<file path="config.mk">
export PLATFORM = ihp-sg13g2
export DESIGN_NAME = wb_arbiter
export DESIGN_NICKNAME = d
export VERILOG_FILES = /design/src/rtl/wb_pkg.sv /design/src/rtl/wb_queue.sv /design/src/rtl/wb_arbiter.sv
export SDC_FILE = /design/constraint.sdc
export NUM_CORES = 1
export LEC_CHECK = 0
export BUFFER_PORTS_ARGS = -buffer_cell sg13g2_buf_2
export CORE_MARGIN = 20
export CORE_UTILIZATION = 55
export CTS_BUF_LIST = sg13g2_buf_4
export DETAILED_ROUTE_END_ITERATION = 8
export PLACE_DENSITY = 0.76
export SETUP_SLACK_MARGIN = 0.15
export SYNTH_ARGS = -nofsm -noshare
export SYNTH_HDL_FRONTEND = slang
export SYNTH_HIERARCHICAL = 1
export SYNTH_SLANG_ARGS = --single-unit
</file>
<file path="constraint.sdc">
create_clock -name ref_clk -period 4.2 [get_ports ref_clk]
set_clock_uncertainty 0.1 [all_clocks]
set_input_delay 0.21 -clock ref_clk [delete_from_list [all_inputs] [get_ports ref_clk]]
set_output_delay 0.21 -clock ref_clk [all_outputs]
set_load 0.03 [all_outputs]
</file>
<file path="src/rtl/wb_pkg.sv">
// Shared types for the writeback arbiter: result entry layout and source lane order.
package wb_pkg;

  localparam int TAG_W   = 5;
  localparam int DATA_W  = 16;
  localparam int NUM_SRC = 4;

  typedef struct packed {
    logic [TAG_W-1:0]  tag;
    logic [DATA_W-1:0] data;
  } wb_entry_t;

  // Lane order doubles as arrival order within a single cycle.
  typedef enum logic [1:0] {
    SRC_A0 = 2'd0,
    SRC_A1 = 2'd1,
    SRC_M  = 2'd2,
    SRC_LS = 2'd3
  } src_e;

endpackage

</file>
<file path="src/rtl/wb_queue.sv">
// Circular overflow queue: 4-lane ordered push (compacted by valid mask), 0..2 entry pop.
module wb_queue
  import wb_pkg::*;
#(
  parameter int DEPTH = 8
)
(
  input  logic                            ref_clk,
  input  logic                            rst_n,
  input  logic      [NUM_SRC-1:0]         push_vld_i,
  input  wb_entry_t [NUM_SRC-1:0]         push_ent_i,
  input  logic      [1:0]                 pop_cnt_i,
  output logic      [$clog2(DEPTH):0]     occ_o,
  output wb_entry_t                       head0_o,
  output wb_entry_t                       head1_o
);

  localparam int PTR_W = $clog2(DEPTH);
  localparam int CNT_W = PTR_W + 1;

  wb_entry_t        mem_q [DEPTH];
  logic [PTR_W-1:0] head_q, head_d;
  logic [PTR_W-1:0] tail_q, tail_d;
  logic [CNT_W-1:0] occ_q, occ_d;
  logic [2:0]       push_cnt;
  logic [PTR_W-1:0] wr_idx [NUM_SRC];

  // Each valid lane lands at tail + (number of valid lanes before it).
  always_comb begin
    push_cnt = '0;
    for (int i = 0; i < NUM_SRC; i++) begin
      wr_idx[i] = tail_q + PTR_W'(push_cnt);
      push_cnt  = push_cnt + {2'b00, push_vld_i[i]};
    end
    tail_d = tail_q + PTR_W'(push_cnt);
    head_d = head_q + PTR_W'(pop_cnt_i);
    occ_d  = occ_q + CNT_W'(push_cnt) - CNT_W'(pop_cnt_i);
  end

  always_ff @(posedge ref_clk or negedge rst_n) begin
    if (!rst_n) begin
      head_q <= '0;
      tail_q <= '0;
      occ_q  <= '0;
    end else begin
      head_q <= head_d;
      tail_q <= tail_d;
      occ_q  <= occ_d;
    end
  end

  always_ff @(posedge ref_clk) begin
    for (int i = 0; i < NUM_SRC; i++) begin
      if (push_vld_i[i]) mem_q[wr_idx[i]] <= push_ent_i[i];
    end
  end

  always_ff @(posedge ref_clk) begin
    if (rst_n) assert (occ_q <= CNT_W'(DEPTH));
  end

  assign occ_o   = occ_q;
  assign head0_o = mem_q[head_q];
  assign head1_o = mem_q[head_q + PTR_W'(1)];

endmodule

</file>
<file path="src/rtl/wb_arbiter.sv">
// Writeback arbiter: captures up to four tagged results per cycle and retires them
// in arrival order over two register-file write ports, queueing any overflow.
module wb_arbiter
  import wb_pkg::*;
#(
  parameter int DEPTH = 8
)
(
  input  logic              ref_clk,
  input  logic              rst_n,
  input  logic [DATA_W-1:0] A0_in,
  input  logic [TAG_W-1:0]  A0_Rd_tag_in,
  input  logic [DATA_W-1:0] A1_in,
  input  logic [TAG_W-1:0]  A1_Rd_tag_in,
  input  logic [DATA_W-1:0] M_in,
  input  logic [TAG_W-1:0]  M_Rd_tag_in,
  input  logic [TAG_W-1:0]  LS_Rd_tag_in,
  input  logic [7:0]        wb_data,
  input  logic              mem_stall,
  output logic              wr0_en,
  output logic [TAG_W-1:0]  wr0_tag,
  output logic [DATA_W-1:0] wr0_data,
  output logic              wr1_en,
  output logic [TAG_W-1:0]  wr1_tag,
  output logic [DATA_W-1:0] wr1_data,
  output logic              wb_stall
);

  localparam int CNT_W = $clog2(DEPTH) + 1;
  localparam int SUM_W = CNT_W + 1;

  wb_entry_t [NUM_SRC-1:0] in_ent;
  wb_entry_t [NUM_SRC-1:0] cap_q, cap_d;
  wb_entry_t [NUM_SRC-1:0] comp;
  logic      [NUM_SRC-1:0] cap_vld_q, cap_vld_d;
  logic      [NUM_SRC-1:0] push_vld;
  logic      [2:0]         rank [NUM_SRC];
  logic      [2:0]         cap_cnt;
  logic      [CNT_W-1:0]   occ;
  logic      [SUM_W-1:0]   pool_cnt;
  wb_entry_t               q_head0, q_head1;
  wb_entry_t               pool0, pool1;
  logic      [1:0]         ret_cnt, pop_cnt, cap_ret;
  logic                    capture_en;

  logic              wr0_en_q, wr0_en_d, wr1_en_q, wr1_en_d;
  logic [TAG_W-1:0]  wr0_tag_q, wr0_tag_d, wr1_tag_q, wr1_tag_d;
  logic [DATA_W-1:0] wr0_data_q, wr0_data_d, wr1_data_q, wr1_data_d;

  always_comb begin
    in_ent         = '0;
    in_ent[SRC_A0] = '{tag: A0_Rd_tag_in, data: A0_in};
    in_ent[SRC_A1] = '{tag: A1_Rd_tag_in, data: A1_in};
    in_ent[SRC_M]  = '{tag: M_Rd_tag_in,  data: M_in};
    in_ent[SRC_LS] = '{tag: LS_Rd_tag_in, data: {{(DATA_W-8){1'b0}}, wb_data}};
  end

  assign capture_en = !mem_stall && !wb_stall;

  always_comb begin
    cap_d     = '0;
    cap_vld_d = '0;
    if (capture_en) begin
      cap_d = in_ent;
      for (int i = 0; i < NUM_SRC; i++) cap_vld_d[i] = (in_ent[i].tag != '0);
    end
  end

  // Squeeze valid capture slots together; rank is each slot's position in the pool tail.
  always_comb begin
    comp    = '0;
    cap_cnt = '0;
    for (int i = 0; i < NUM_SRC; i++) begin
      rank[i] = cap_cnt;
      if (cap_vld_q[i]) begin
        comp[cap_cnt[1:0]] = cap_q[i];
        cap_cnt            = cap_cnt + 3'd1;
      end
    end
  end

  always_comb begin
    pool_cnt = SUM_W'(occ) + SUM_W'(cap_cnt);
    if (occ >= CNT_W'(2)) begin
      pool0 = q_head0;
      pool1 = q_head1;
    end else if (occ == CNT_W'(1)) begin
      pool0 = q_head0;
      pool1 = comp[0];
    end else begin
      pool0 = comp[0];
      pool1 = comp[1];
    end

    // Two writes to one register in a cycle would lose ordering, so split them.
    if (pool_cnt == '0)              ret_cnt = 2'd0;
    else if (pool_cnt == SUM_W'(1))  ret_cnt = 2'd1;
    else if (pool0.tag == pool1.tag) ret_cnt = 2'd1;
    else                             ret_cnt = 2'd2;

    pop_cnt = (occ >= CNT_W'(ret_cnt)) ? ret_cnt : occ[1:0];
    cap_ret = ret_cnt - pop_cnt;
    for (int i = 0; i < NUM_SRC; i++) begin
      push_vld[i] = cap_vld_q[i] && (rank[i] >= {1'b0, cap_ret});
    end
  end

  assign wb_stall = pool_cnt > SUM_W'(DEPTH - 4);

  always_comb begin
    wr0_en_d   = (ret_cnt != 2'd0);
    wr0_tag_d  = wr0_en_d ? pool0.tag  : '0;
    wr0_data_d = wr0_en_d ? pool0.data : '0;
    wr1_en_d   = (ret_cnt == 2'd2);
    wr1_tag_d  = wr1_en_d ? pool1.tag  : '0;
    wr1_data_d = wr1_en_d ? pool1.data : '0;
  end

  always_ff @(posedge ref_clk or negedge rst_n) begin
    if (!rst_n) begin
      cap_q      <= '0;
      cap_vld_q  <= '0;
      wr0_en_q   <= 1'b0;
      wr0_tag_q  <= '0;
      wr0_data_q <= '0;
      wr1_en_q   <= 1'b0;
      wr1_tag_q  <= '0;
      wr1_data_q <= '0;
    end else begin
      cap_q      <= cap_d;
      cap_vld_q  <= cap_vld_d;
      wr0_en_q   <= wr0_en_d;
      wr0_tag_q  <= wr0_tag_d;
      wr0_data_q <= wr0_data_d;
      wr1_en_q   <= wr1_en_d;
      wr1_tag_q  <= wr1_tag_d;
      wr1_data_q <= wr1_data_d;
    end
  end

  wb_queue #(.DEPTH(DEPTH)) u_queue (
    .ref_clk    (ref_clk),
    .rst_n      (rst_n),
    .push_vld_i (push_vld),
    .push_ent_i (cap_q),
    .pop_cnt_i  (pop_cnt),
    .occ_o      (occ),
    .head0_o    (q_head0),
    .head1_o    (q_head1)
  );

  assign wr0_en   = wr0_en_q;
  assign wr0_tag  = wr0_tag_q;
  assign wr0_data = wr0_data_q;
  assign wr1_en   = wr1_en_q;
  assign wr1_tag  = wr1_tag_q;
  assign wr1_data = wr1_data_q;

endmodule

</file>
* Word level (Yosys, flattened, before mapping) *
Memories as Yosys holds them, arrays and structs flattened.
Index checks and enable logic that the tools add are counted.

operators by class
  muxes and demuxes = 39
  reductions and logical operators = 16
  equal/unequal tests = 4
  add/subtract/negate cells = 16
  order comparisons = 13

operators by type and width
  operator                                                                             number
  84-bit bitwise mux                                                                   3
  84-bit two-way mux                                                                   3
  21-bit two-way mux                                                                   8
  21-bit demux with 2-bit select                                                       3
  42-bit two-way mux                                                                   1
  16-bit two-way mux                                                                   2
  5-bit nonzero test                                                                   4
  3-bit by 1-bit adder with 3-bit output, second input constant                        4
  5-bit two-way mux                                                                    2
  3-bit by 1-bit adder with 3-bit output                                               3
  3-bit adder                                                                          3
  3-bit by 2-bit greater-or-equal comparator with 1-bit output                         3
  2-bit by 3-bit less-than comparator with 1-bit output, second input constant         3
  1-bit two-way mux                                                                    9
  3-bit two-way mux                                                                    3
  1-bit logical AND                                                                    8
  2-bit two-way mux                                                                    4
  2-bit by 1-bit greater-or-equal comparator with 1-bit output, second input constant  3
  4-bit by 3-bit adder with 5-bit output                                               1
  5-bit by 1-bit equality test with 1-bit output, second input constant                1
  5-bit equality test                                                                  1
  5-bit by 3-bit > comparator with 1-bit output, second input constant                 1
  5-bit logical NOT                                                                    1
  4-bit by 3-bit adder with 4-bit output                                               1
  other kinds (12)                                                                     13

storage, ports and cells
  RAM bits = 168
  input port bits = 79
  memories = 1
  bits in registers = 142
  word-level logic and storage cells = 107

memory list
  name           words  width  read ports  clocked after Yosys merged registers in  wr ports  RTL line        source
  u_queue.mem_q  8      21     2           0                                        4         wb_queue.sv:21  wb_entry_t mem_q [DEPTH];

* Longest topological paths before layout *
Gate-level depths: netlist (run 1).

  word-level depth = 27
  mapped depth = 31

* Modules after synthesis *
Netlist (run 1), hierarchy kept.

by module, submodules not included
  module      cells each  instances  area each (um^2)
  wb_queue    1,662       1          29,148.4
  wb_arbiter  687         1          11,635.5

* Worst setup path before layout (run 1) *
OpenSTA, ideal clock, no wires.

  path kind = register -> register
  from = reg u_queue.head_q[2]
  to = mem u_queue/mem_q[1][17] (netlist name)
  slack = 0.437 ns
  buffers on the path = 10
  arrival time = 3.541 ns
  data required time = 3.978 ns
  cell stages (with the launch flop) = 27
  clock period less this slack = 3.763 ns
  cells stage by stage = dfrbpq_1 buf_1 buf_1 buf_1 mux4_1 xnor2_1 nand4_1 nand2_1 nand3b_1 nor4_1 nand4_1 and2_1 nand2b_1 o21ai_1 buf_8 buf_8 nand2_1 a21o_1 buf_4 and3_1 buf_8 or2_2 buf_8 a221oi_1 buf_2 buf_16 mux2_1

RTL lines
  element                   RTL line        source
  start: declaration        wb_queue.sv:22  logic [PTR_W-1:0] head_q, head_d;
  start signal: assignment  wb_queue.sv:42  head_q <= '0;
  start signal: assignment  wb_queue.sv:46  head_q <= head_d;
  end: declaration          wb_queue.sv:21

==> flow_summary.toml, run 1 <==
[worst_setup_path]
r2r_start = "u_queue/head_q[1]$_DFF_PN0_"
crit_top_cell = "buf_2"
critPathLaunch = "u_queue/head_q[1]$_DFF_PN0_"
crit_chain = "buf_2, buf_2, mux2_1, mux4_1, xnor2_1, nand4_1, nand2_1, nand3b_1, nor4_2, nand4_1, and2_1, nand2b_1, o21ai_1, buf_2, buf_1, and2_2, mux2_1, a22oi_1, nor4_1, buf_1, buf_2, buf_1, a21oi_1, a22oi_1"
cp.required_ns = 4.42
path_depth = 24
endpoint_kind = "flop"
reg2reg_depth = 24
crit_buf_inv = 7
start_kind = "flop"
critical_path_class = "flop to flop"
r2r-end = "u_queue/mem_q[5][3]$_DFFE_PP_"
worstSetupEndpoint = "u_queue/mem_q[5][3]$_DFFE_PP_"
arrival_ns = 4.08
critPathSlowestCell = "mux4_1"
cp_top_family = "simple AND/OR/NAND/NOR gates"
critPathMaxStageDelay_ns = 0.27
r2r_slack_ns = 0.34
worstPathMaxFanout = 8

[die]
die_h_um = 312
start_util_pct = 55.8
die_w_um = 312
num_rows = 71
die_area_um2 = 97500
nWellTaps = 0
boundaryPins = 124
core-area_um2 = 73000

[synthesis]
synthFlopType = "dfrbpq_1"
ys_types = 41
syn_area_um2 = 40800
synth_top_cell_by_area = "dfrbpq_1"
syn_area_per_cell_um2 = 17.4
synth-seq-cells = 302
synth_most_common_cell = "mux2_1"
ys_warn_count = 4
synth_area_leaders = "dfrbpq_1, mux2_1, mux4_1"
synth_top_area_share_pct = 36.3
synth_top_cells_by_count = "mux2_1, dfrbpq_1, nand2_1"
synth_seq_area_share_pct = 36.3
syn_inst = 2349

[routing]
viasPerCell = 6.93
wl_per_cell_um = 35.9
drtIter0Drc = 1686
drc_errors = 0
antenna_left = 0
vias = 20100
dr.pass1.iters = 5
wirelength_mm = 104

[timing]
max_slew.worst_pin.slew_ns = 0.883
min_period_over_period_pct = 91.9
max_slew_margin_pct = 64.8
hold_viol_final = 0
setup_tns_ns = 0
setup_viol = 0
slew_violations = 0
period_minus_slack_ns = 3.86
fmax_mhz = 259
fanout_violations = 0
fin_ws_ns = 0.340
rsz0062_at_grt = "false"

[final_layout]
area_delta_synth_final_pct = 11.5
finalNonFillerCells = 2901
nets = 2943
drive_gt1_share_pct = 11.5
utilization_pct = 62.3
fin_area_um2 = 45500
antenna_cells = 0

[grt]
antenna_found_initial = 0
grt_usage_pct = 13.5
grt_pass1_wl_mm = 152
grt_max_degree = 9
globalRoute.totalOverflow = 0
grt_pass1_vias = 19400

[place]
post-place-ws_ns = 0.175
dp.cells = 2702
io_buffers = 123
dp_hpwl_mm = 79.4
gp_congestion = 0.545
placed_cell_area_um2 = 42600

[power]
p_leak_uw = 2.02
powerDensity_nw_per_um2 = 333
ir_worst_vdd_uv = 11700

[clock_tree]
cts-buffers-inserted = 63
clock_latency_ns = 0.46
numClockSinks = 302
cts_tree = "built"
cts-root-buf = "buf_4"
clock_path_buffers = 3
htreeDepth = 3
clk_pin_slew_ns = 0.05

[outcome]
status = "complete, no violations"

[flow_run]
maxCapViolations = 0

[worst_hold_path]
holdCritPathClass = "input port to asynchronous set/reset pin"
[routing by layer]
layer | up-vias | GRT usage [%] | wire (um)
Metal4 | 41 | 2.30 | 10300
Metal3 | 1209 | 21.4 | 46000
Metal2 | 9477 | 31.6 | 47500
Metal1 | 9370 | - | -
Metal5 | - | 0.0559 | 384
[worst reg2reg max path, stage by stage, from the launching register on]
cell	delay [ns]
dfrbpq_1	0.20
buf_2	0.14
buf_2	0.14
mux2_1	0.19
mux4_1	0.27
xnor2_1	0.10
nand4_1	0.13
nand2_1	0.06
nand3b_1	0.11
nor4_2	0.16
nand4_1	0.15
and2_1	0.13
nand2b_1	0.09
o21ai_1	0.20
buf_2	0.16
buf_1	0.13
and2_2	0.16
mux2_1	0.11
a22oi_1	0.11
nor4_1	0.18
buf_1	0.18
buf_2	0.18
buf_1	0.19
a21oi_1	0.07
a22oi_1	0.08
[cells by family after synthesis]
logic type	after synthesis	share of synthesized area, %
and+or+nand+nor	568	11.9
other	2	0.0356
DFF	302	36.3
xor gates and xnor gates	35	1.25
buffers and inverters	388	9.54
AOI/OAI and AO/OA	394	9.79
muxes	660	31.2
[placed cells by master, fill, tap and decap left out, types with 4 or more instances in the layout]
| master | count |
|---|---|
| buf_8 | 6 |
| dlygate4sd3_1 | 81 |
| nor2b_1 | 45 |
| dfrbpq_1 | 302 |
| nor3_1 | 15 |
| xor2_1 | 12 |
| nand4_1 | 8 |
| tielo | 8 |
| or2_2 | 4 |
| nor2_2 | 9 |
| mux4_1 | 38 |
| inv_4 | 5 |
| or2_1 | 5 |
| a21o_1 | 13 |
| nor2_1 | 95 |
| tiehi | 168 |
| nand3_1 | 36 |
| nand2b_1 | 19 |
| xnor2_1 | 23 |
| a22oi_1 | 101 |
| nand2_1 | 169 |
| inv_2 | 16 |
| a21oi_1 | 118 |
| a221oi_1 | 32 |
| nand3b_1 | 6 |
| buf_2 | 180 |
| mux2_1 | 622 |
| and2_1 | 112 |
| buf_1 | 291 |
| o21ai_1 | 126 |
| and3_1 | 8 |
| nor4_1 | 14 |
| inv_1 | 95 |
| nand2_2 | 5 |
| buf_4 | 91 |
| and3_2 | 4 |
[worst min-delay path by stage]
| stage | depth (start not counted) | startpoint | slack (ns) | to |
|---|---|---|---|---|
| 6_report | 2 | rst_n | 0.14 | cap_q[58]$_DFF_PN0_ |
| 5_1_grt | 3 | A0_in[12] | 0.12 | cap_q[12]$_DFF_PN0_ |
| 4_1_cts | 3 | A0_in[2] | 0.15 | cap_q[2]$_DFF_PN0_ |
| 3_5_place_dp | 2 | u_queue/mem_q[3][10]$_DFFE_PP_ | 0.19 | u_queue/mem_q[3][10]$_DFFE_PP_ |
| 3_3_place_gp | 2 | u_queue/mem_q[3][10]$_DFFE_PP_ | 0.20 | u_queue/mem_q[3][10]$_DFFE_PP_ |
| 2_1_floorplan | 1 | mem_stall | 0.17 | cap_vld_q[0]$_DFF_PN0_ |
[area by class of cell]
type                    count  area (um^2)
tie cells                 176         1280
clock inverters            37          258
inverters                  79          430
clock buffers              65          943
flip-flops and latches    302        14800
repair buffers            585         5630
multi-input cells        1657        22100
fillers                  3579        27600
[what timing repair did]
action / CTS / global route
setup endpoints to repair: 3 / 170
gates resized for setup: 1 / 38
pin swaps: 0 / 5
hold endpoints to repair: 80 / 0
setup buffers: 0 / 16
hold buffers: 81 / 0
[where the power goes]
group          switching [uW]  internal (uW)
Combinational            4310           3660
Sequential                479           5310
Clock                     784            609
[registers in the layout, indices dropped and copies added (netlist names)]
name            flops
cap_q              76
cap_vld_q           4
u_queue/head_q      3
u_queue/mem_q     168
u_queue/occ_o       4
u_queue/tail_q      3
wr0_data           16
wr0_en              1
wr0_tag             5
wr1_data           16
wr1_en              1
wr1_tag             5
[per-stage QoR]
stage | hold WS (ns) | power, uW
final | 0.137 | 15200
after CTS | 0.154 | 14800
after global placement | 0.195 | 13200
after detailed placement | 0.194 | 13400
after global routing | 0.118 | 15800
after floorplan | 0.169 | 11800
Power figures use the tool's default switching activity.
==> inputs of run 2 (changes only) <==
--- a/config.mk
+++ b/config.mk
@@ -5,12 +5,13 @@
 export SDC_FILE = /design/constraint.sdc
 export NUM_CORES = 1
 export LEC_CHECK = 0
+export ABC_AREA = 1
 export BUFFER_PORTS_ARGS = -buffer_cell sg13g2_buf_2
 export CORE_MARGIN = 20
 export CORE_UTILIZATION = 55
 export CTS_BUF_LIST = sg13g2_buf_4
 export DETAILED_ROUTE_END_ITERATION = 8
-export PLACE_DENSITY = 0.76
+export PLACE_DENSITY = 0.75
 export SETUP_SLACK_MARGIN = 0.15
 export SYNTH_ARGS = -nofsm -noshare
 export SYNTH_HDL_FRONTEND = slang
==> flow_summary.toml, run 2 <==
[routing]
drc_errors = 0
viasPerCell = 6.80
drtIter0Drc = 2700
vias = 24200
wl_per_cell_um = 33.0
wirelength_mm = 118
dr.pass1.iters = 5
antenna_left = 0

[worst_setup_path]
arrival_ns = 4.17
critPathMaxStageDelay_ns = 0.23
endpoint_kind = "flop"
r2r_slack_ns = 0.26
critical_path_class = "flop to flop"
worstPathMaxFanout = 8
reg2reg_depth = 32
r2r-end = "u_queue/mem_q[4][5]$_DFFE_PP_"
start_kind = "flop"
cp.required_ns = 4.43
critPathSlowestCell = "dfrbpq_1"
r2r_start = "u_queue/head_q[1]$_DFF_PN0_"
crit_top_cell = "nand2_1"

[timing]
setup_viol = 0
fin_ws_ns = 0.256
rsz0062_at_grt = "false"
fanout_violations = 0
max_slew.worst_pin.slew_ns = 0.537
min_period_over_period_pct = 93.9
period_minus_slack_ns = 3.94
slew_violations = 0
hold_viol_final = 0
fmax_mhz = 254
setup_tns_ns = 0
max_slew_margin_pct = 78.6

[die]
boundaryPins = 124
start_util_pct = 56.4
die_area_um2 = 94300
num_rows = 69
die_w_um = 307
die_h_um = 307
core-area_um2 = 69500
nWellTaps = 0

[synthesis]
synth_seq_area_share_pct = 37.7
syn_area_um2 = 39200
synth_top_cell_by_area = "dfrbpq_1"
synthSimpleGateAreaFrac_pct = 30.6
synth_top_area_share_pct = 37.7
synth_compound_area_share_pct = 18.8
synth-xor-area-share_pct = 1.15
synth-seq-cells = 302
synth_area_leaders = "dfrbpq_1, nand2_1, o21ai_1"
synthFlopType = "dfrbpq_1"
synth_top_cells_by_count = "nand2_1, o21ai_1, dfrbpq_1"
synth_comb_area_leader = "simple AND/OR/NAND/NOR gates"
syn_area_per_cell_um2 = 13.1
synth_most_common_cell = "nand2_1"
ys_warn_count = 4
syn_inst = 2994
muxShareOfSynthArea_pct = 0.787
ys_types = 37

[final_layout]
drive_gt1_share_pct = 14.1
finalNonFillerCells = 3565
mostFrequentLayoutCells = "nand2_1, o21ai_1, dfrbpq_1"
area_delta_synth_final_pct = 12.2
nets = 3602
fillCellCount = 3673
fin_area_um2 = 44000
largest_reg_flops = 168
final_common_cell = "nand2_1"
utilization_pct = 63.3

[place]
placed_cell_area_um2 = 41100
dp_hpwl_mm = 93.9
io_buffers = 123
gp_congestion = 0.622
dp.cells = 3351
post-place-ws_ns = -0.229

[grt]
grt_pass1_wl_mm = 166
grt_pass1_vias = 21500
globalRoute.totalOverflow = 0
grt_max_degree = 9
antenna_found_initial = 0
grt_usage_pct = 15.7

[clock_tree]
clock_latency_ns = 0.46
numClockSinks = 302
clk_pin_slew_ns = 0.05
htreeDepth = 3
cts-root-buf = "buf_4"
clock_path_buffers = 3
cts-buffers-inserted = 63
cts_tree = "built"

[outcome]
status = "complete, no violations"

[flow_run]
maxCapViolations = 0

[worst_hold_path]
min_to = "cap_q[58]$_DFF_PN0_"
holdCritPathClass = "input port to flop"
hold_path_startpoint = "mem_stall"
hold_path_depth = 4

[power]
p_leak_uw = 1.82
ir_worst_vdd_uv = 7410
powerDensity_nw_per_um2 = 339
-- run 2: changes by cell type after synthesis, moves of 104 or more --
cell	change
nor2_1	+104
o21ai_1	+269
inv_1	+112
nand3_1	+116
nand2_1	+450
mux2_1	-605
-- run 2: cells by family after synthesis --
logic type / Yosys count
other: 2
XOR/XNOR: 31
AND/OR/NAND/NOR: 1426
flip-flops: 302
AO/OA/AOI/OAI: 731
multiplexers: 17
buffers and inverters: 485
-- run 2: cell type report --
class / instances / area [um^2] / area share [%]
diodes: 2 / 10.9 / 0.0248
clock inverters: 40 / 247 / 0.561
flip-flops and latches: 302 / 14800 / 33.6
repair buffers: 563 / 5340 / 12.2
inverters: 202 / 1130 / 2.57
clock buffers: 65 / 943 / 2.15
multi-input cells: 2205 / 20200 / 45.8
tie cells: 186 / 1350 / 3.07
-- run 2: worst max-delay path by stage --
stage	startpoint	to	slack, ns	cells past startpoint
after global placement	u_queue/head_q[0]$_DFF_PN0_	u_queue/mem_q[5][9]$_DFFE_PP_	0.003	30
after detailed placement	u_queue/head_q[0]$_DFF_PN0_	u_queue/mem_q[5][8]$_DFFE_PP_	-0.23	30
after global routing	u_queue/head_q[1]$_DFF_PN0_	u_queue/mem_q[2][5]$_DFFE_PP_	0.12	31
after floorplan	u_queue/head_q[0]$_DFF_PN0_	u_queue/mem_q[2][0]$_DFFE_PP_	0.79	38
after CTS	u_queue/head_q[0]$_DFF_PN0_	u_queue/mem_q[0][1]$_DFFE_PP_	0.16	29
final	u_queue/head_q[1]$_DFF_PN0_	u_queue/mem_q[4][5]$_DFFE_PP_	0.26	32
-- run 2: through the flow --
stage / total power, uW / hold WS [ns]
after floorplan: 10900 / 0.167
after global placement: 12800 / 0.183
after detailed placement: 13000 / 0.184
after CTS: 14400 / 0.0637
after global routing: 15500 / 0.0830
final: 14900 / 0.116
-- run 2: where the power goes --
part           internal, uW  switching (uW)
registers              5410             899
logic                  2450            4760
clock network           604             777
total                  8460            6440
-- run 2: metal layers --
layer | wire length, um | global-route usage, % | part of all wire (%)
Metal2 | 50600 | 36.9 | 43
Metal3 | 48700 | 23.7 | 41
Metal4 | 17000 | 3.47 | 14
Metal5 | 1550 | 0.320 | 1.3
-- run 2: worst max-delay path: cells and delay by family, from the launching register on --
| family | cells | cell delay (ns) |
|---|---|---|
| AND/OR/NAND/NOR | 16 | 1.66 |
| flip-flops | 1 | 0.23 |
| AO/OA/AOI/OAI | 6 | 0.57 |
| buffers and inverters | 9 | 1.10 |
| XOR/XNOR | 1 | 0.16 |
-- run 2: what timing repair did --
| item | 4_1_cts | 5_1_grt |
|---|---|---|
| gates resized for setup | 0 | 35 |
| hold buffers | 77 | 0 |
| endpoints found under the setup margin | 108 | 168 |
| setup buffers | 9 | 21 |
| hold endpoints to repair | 83 | 0 |
| pin swaps | 5 | 7 |
==> inputs of run 3 (changes only) <==
--- a/config.mk
+++ b/config.mk
@@ -7,12 +7,12 @@
 export LEC_CHECK = 0
 export ABC_AREA = 1
 export BUFFER_PORTS_ARGS = -buffer_cell sg13g2_buf_2
-export CORE_MARGIN = 20
+export CORE_MARGIN = 18
 export CORE_UTILIZATION = 55
 export CTS_BUF_LIST = sg13g2_buf_4
 export DETAILED_ROUTE_END_ITERATION = 8
 export PLACE_DENSITY = 0.75
-export SETUP_SLACK_MARGIN = 0.15
+export SETUP_SLACK_MARGIN = 0.5
 export SYNTH_ARGS = -nofsm -noshare
 export SYNTH_HDL_FRONTEND = slang
 export SYNTH_HIERARCHICAL = 1
==> flow_summary.toml, run 3 (same netlist as run 2, synthesis figures left out) <==
[final_layout]
antenna_cells = 0
area_delta_synth_final_pct = 13.9
final_common_cell = "nand2_1"
nets = 3649
largest_reg_flops = 168
fillCellCount = 3738
drive_gt1_share_pct = 16.4
multiInputGateArea_um2 = 20300
utilization_pct = 63.4
mostFrequentLayoutCells = "nand2_1, o21ai_1, dfrbpq_1"
seqCellArea_um2 = 14800

[routing]
wl_per_cell_um = 34.4
dr.pass1.iters = 5
wirelength_mm = 124
drt-metal2-wl_mm = 48.3
drtIter0Drc = 3191
antenna_left = 0
viasPerCell = 6.77
wl_metal3_mm = 54.6
drc_errors = 0
route.metal4.wl_mm = 17.8
vias = 24400

[timing]
setup_tns_ns = 0
fanout_violations = 0
setup_viol = 0
max_slew.worst_pin.slew_ns = 0.567
fmax_mhz = 277
slew_violations = 0
max_slew_margin_pct = 77.4
rsz0062_at_grt = "false"
min_period_over_period_pct = 86.0
hold_viol_final = 0
period_minus_slack_ns = 3.61

[worst_setup_path]
r2r_slack_ns = 0.59
critPathSlowestCell = "nor4_1"
start_kind = "flop"
r2r-end = "u_queue/mem_q[6][4]$_DFFE_PP_"
endpoint_kind = "flop"
critical_path_class = "flop to flop"
critPathLaunch = "u_queue/head_q[1]$_DFF_PN0_"
critPathMaxStageDelay_ns = 0.27
worstPathMaxFanout = 7
worstSetupEndpoint = "u_queue/mem_q[6][4]$_DFFE_PP_"
reg2reg_depth = 26
crit_top_cell = "nand2_2"
cp.required_ns = 4.42
arrival_ns = 3.84
r2r_start = "u_queue/head_q[1]$_DFF_PN0_"

[outcome]
status = "complete, no violations"

[flow_run]
maxCapViolations = 0

[clock_tree]
clock_latency_ns = 0.48
clk_pin_slew_ns = 0.05
cts-root-buf = "buf_4"
cts-buffers-inserted = 63
htreeDepth = 3
cts_tree = "built"
numClockSinks = 302
clock_path_buffers = 3

[grt]
grt_max_degree = 9
grt_pass1_vias = 22200
globalRoute.totalOverflow = 0
grt_usage_pct = 16.9
antenna_found_initial = 0
grt_pass1_wl_mm = 174

[die]
die_h_um = 303
num_rows = 70
boundaryPins = 124
nWellTaps = 0
die_w_um = 303
die_area_um2 = 91800
start_util_pct = 55.6
core-area_um2 = 70500

[place]
dp_hpwl_mm = 97.3
io_buffers = 123
gp_congestion = 0.654

[power]
powerDensity_nw_per_um2 = 341
ir_worst_vdd_uv = 10500
p_leak_uw = 1.86

[worst_hold_path]
holdCritPathClass = "input port to flop"
==> run 3: cell count changes in the layout (fill, tap and decap cells not counted), moves of 4 or more <==
cell,change
inv_4,+6
nand2_1,-15
nor2_1,-8
nand2_2,+15
inv_2,+4
nor2b_2,+4
inv_1,-14
buf_1,+5
a21oi_2,+4
nor2b_1,-4
buf_4,+15
nor2_2,+8
a21oi_1,-4
buf_2,+23
==> run 3: final cells by class <==
type | count | area share (%)
Clock inverter | 36 | 0.565
Tie cell | 186 | 3.02
Inverter | 202 | 2.56
Timing Repair Buffer | 610 | 13.2
Sequential cell | 302 | 33.1
Multi-Input combinational cell | 2205 | 45.4
Clock buffer | 65 | 2.11
==> run 3: worst max-delay path, delay by kind of cell (launching register included) <==
family                 cells  cell delay, ns
AO/OA/AOI/OAI              5            0.67
XOR/XNOR                   2            0.25
buffers and inverters      5            0.63
flip-flops                 1            0.23
AND/OR/NAND/NOR           14            1.60
==> run 3: stage by stage <==
step	setup WS [ns]	area, um^2	hold slack (ns)	cells	power, uW
finish	0.586	44700	0.126	3606	15200
global route	0.444	44700	0.128	3606	15900
CTS	0.500	43700	0.0971	3535	14600
detailed placement	0.116	40900	0.182	3343	13100
global placement	0.243	40900	0.180	3343	12900
floorplan	0.792	40500	0.167	3178	10900
==> run 3: report_power, final <==
part           internal [uW]  total, uW  switching [uW]
clock network            609       1400             788
registers               5410       6280             869
logic                   2590       7570            4970
==> run 3: how the worst min path moves through the flow <==
stage | startpoint | end | slack, ns | cells after the start
finish | mem_stall | cap_q[48]$_DFF_PN0_ | 0.13 | 4
global route | A1_in[2] | cap_q[23]$_DFF_PN0_ | 0.13 | 3
CTS | mem_stall | cap_q[63]$_DFF_PN0_ | 0.1 | 4
detailed placement | u_queue/mem_q[2][14]$_DFFE_PP_ | u_queue/mem_q[2][14]$_DFFE_PP_ | 0.18 | 2
global placement | u_queue/mem_q[2][14]$_DFFE_PP_ | u_queue/mem_q[2][14]$_DFFE_PP_ | 0.18 | 2
floorplan | u_queue/mem_q[2][14]$_DFFE_PP_ | u_queue/mem_q[2][14]$_DFFE_PP_ | 0.17 | 2
==> run 3: per-layer routing <==
metal	part of all wire [%]	global-route usage, %
Metal3	44	27.5
Metal5	2.8	1.07
Metal2	39	36.9
Metal4	14	3.02
==> run 3: repair_timing <==
action / in CTS / in global routing
hold endpoints to repair: 82 / 0
cloned: 0 / 0
resized for setup: 32 / 130
pin swaps: 9 / 33
setup buffers: 11 / 71
endpoints found under the setup margin: 168 / 173
hold buffers: 80 / 0
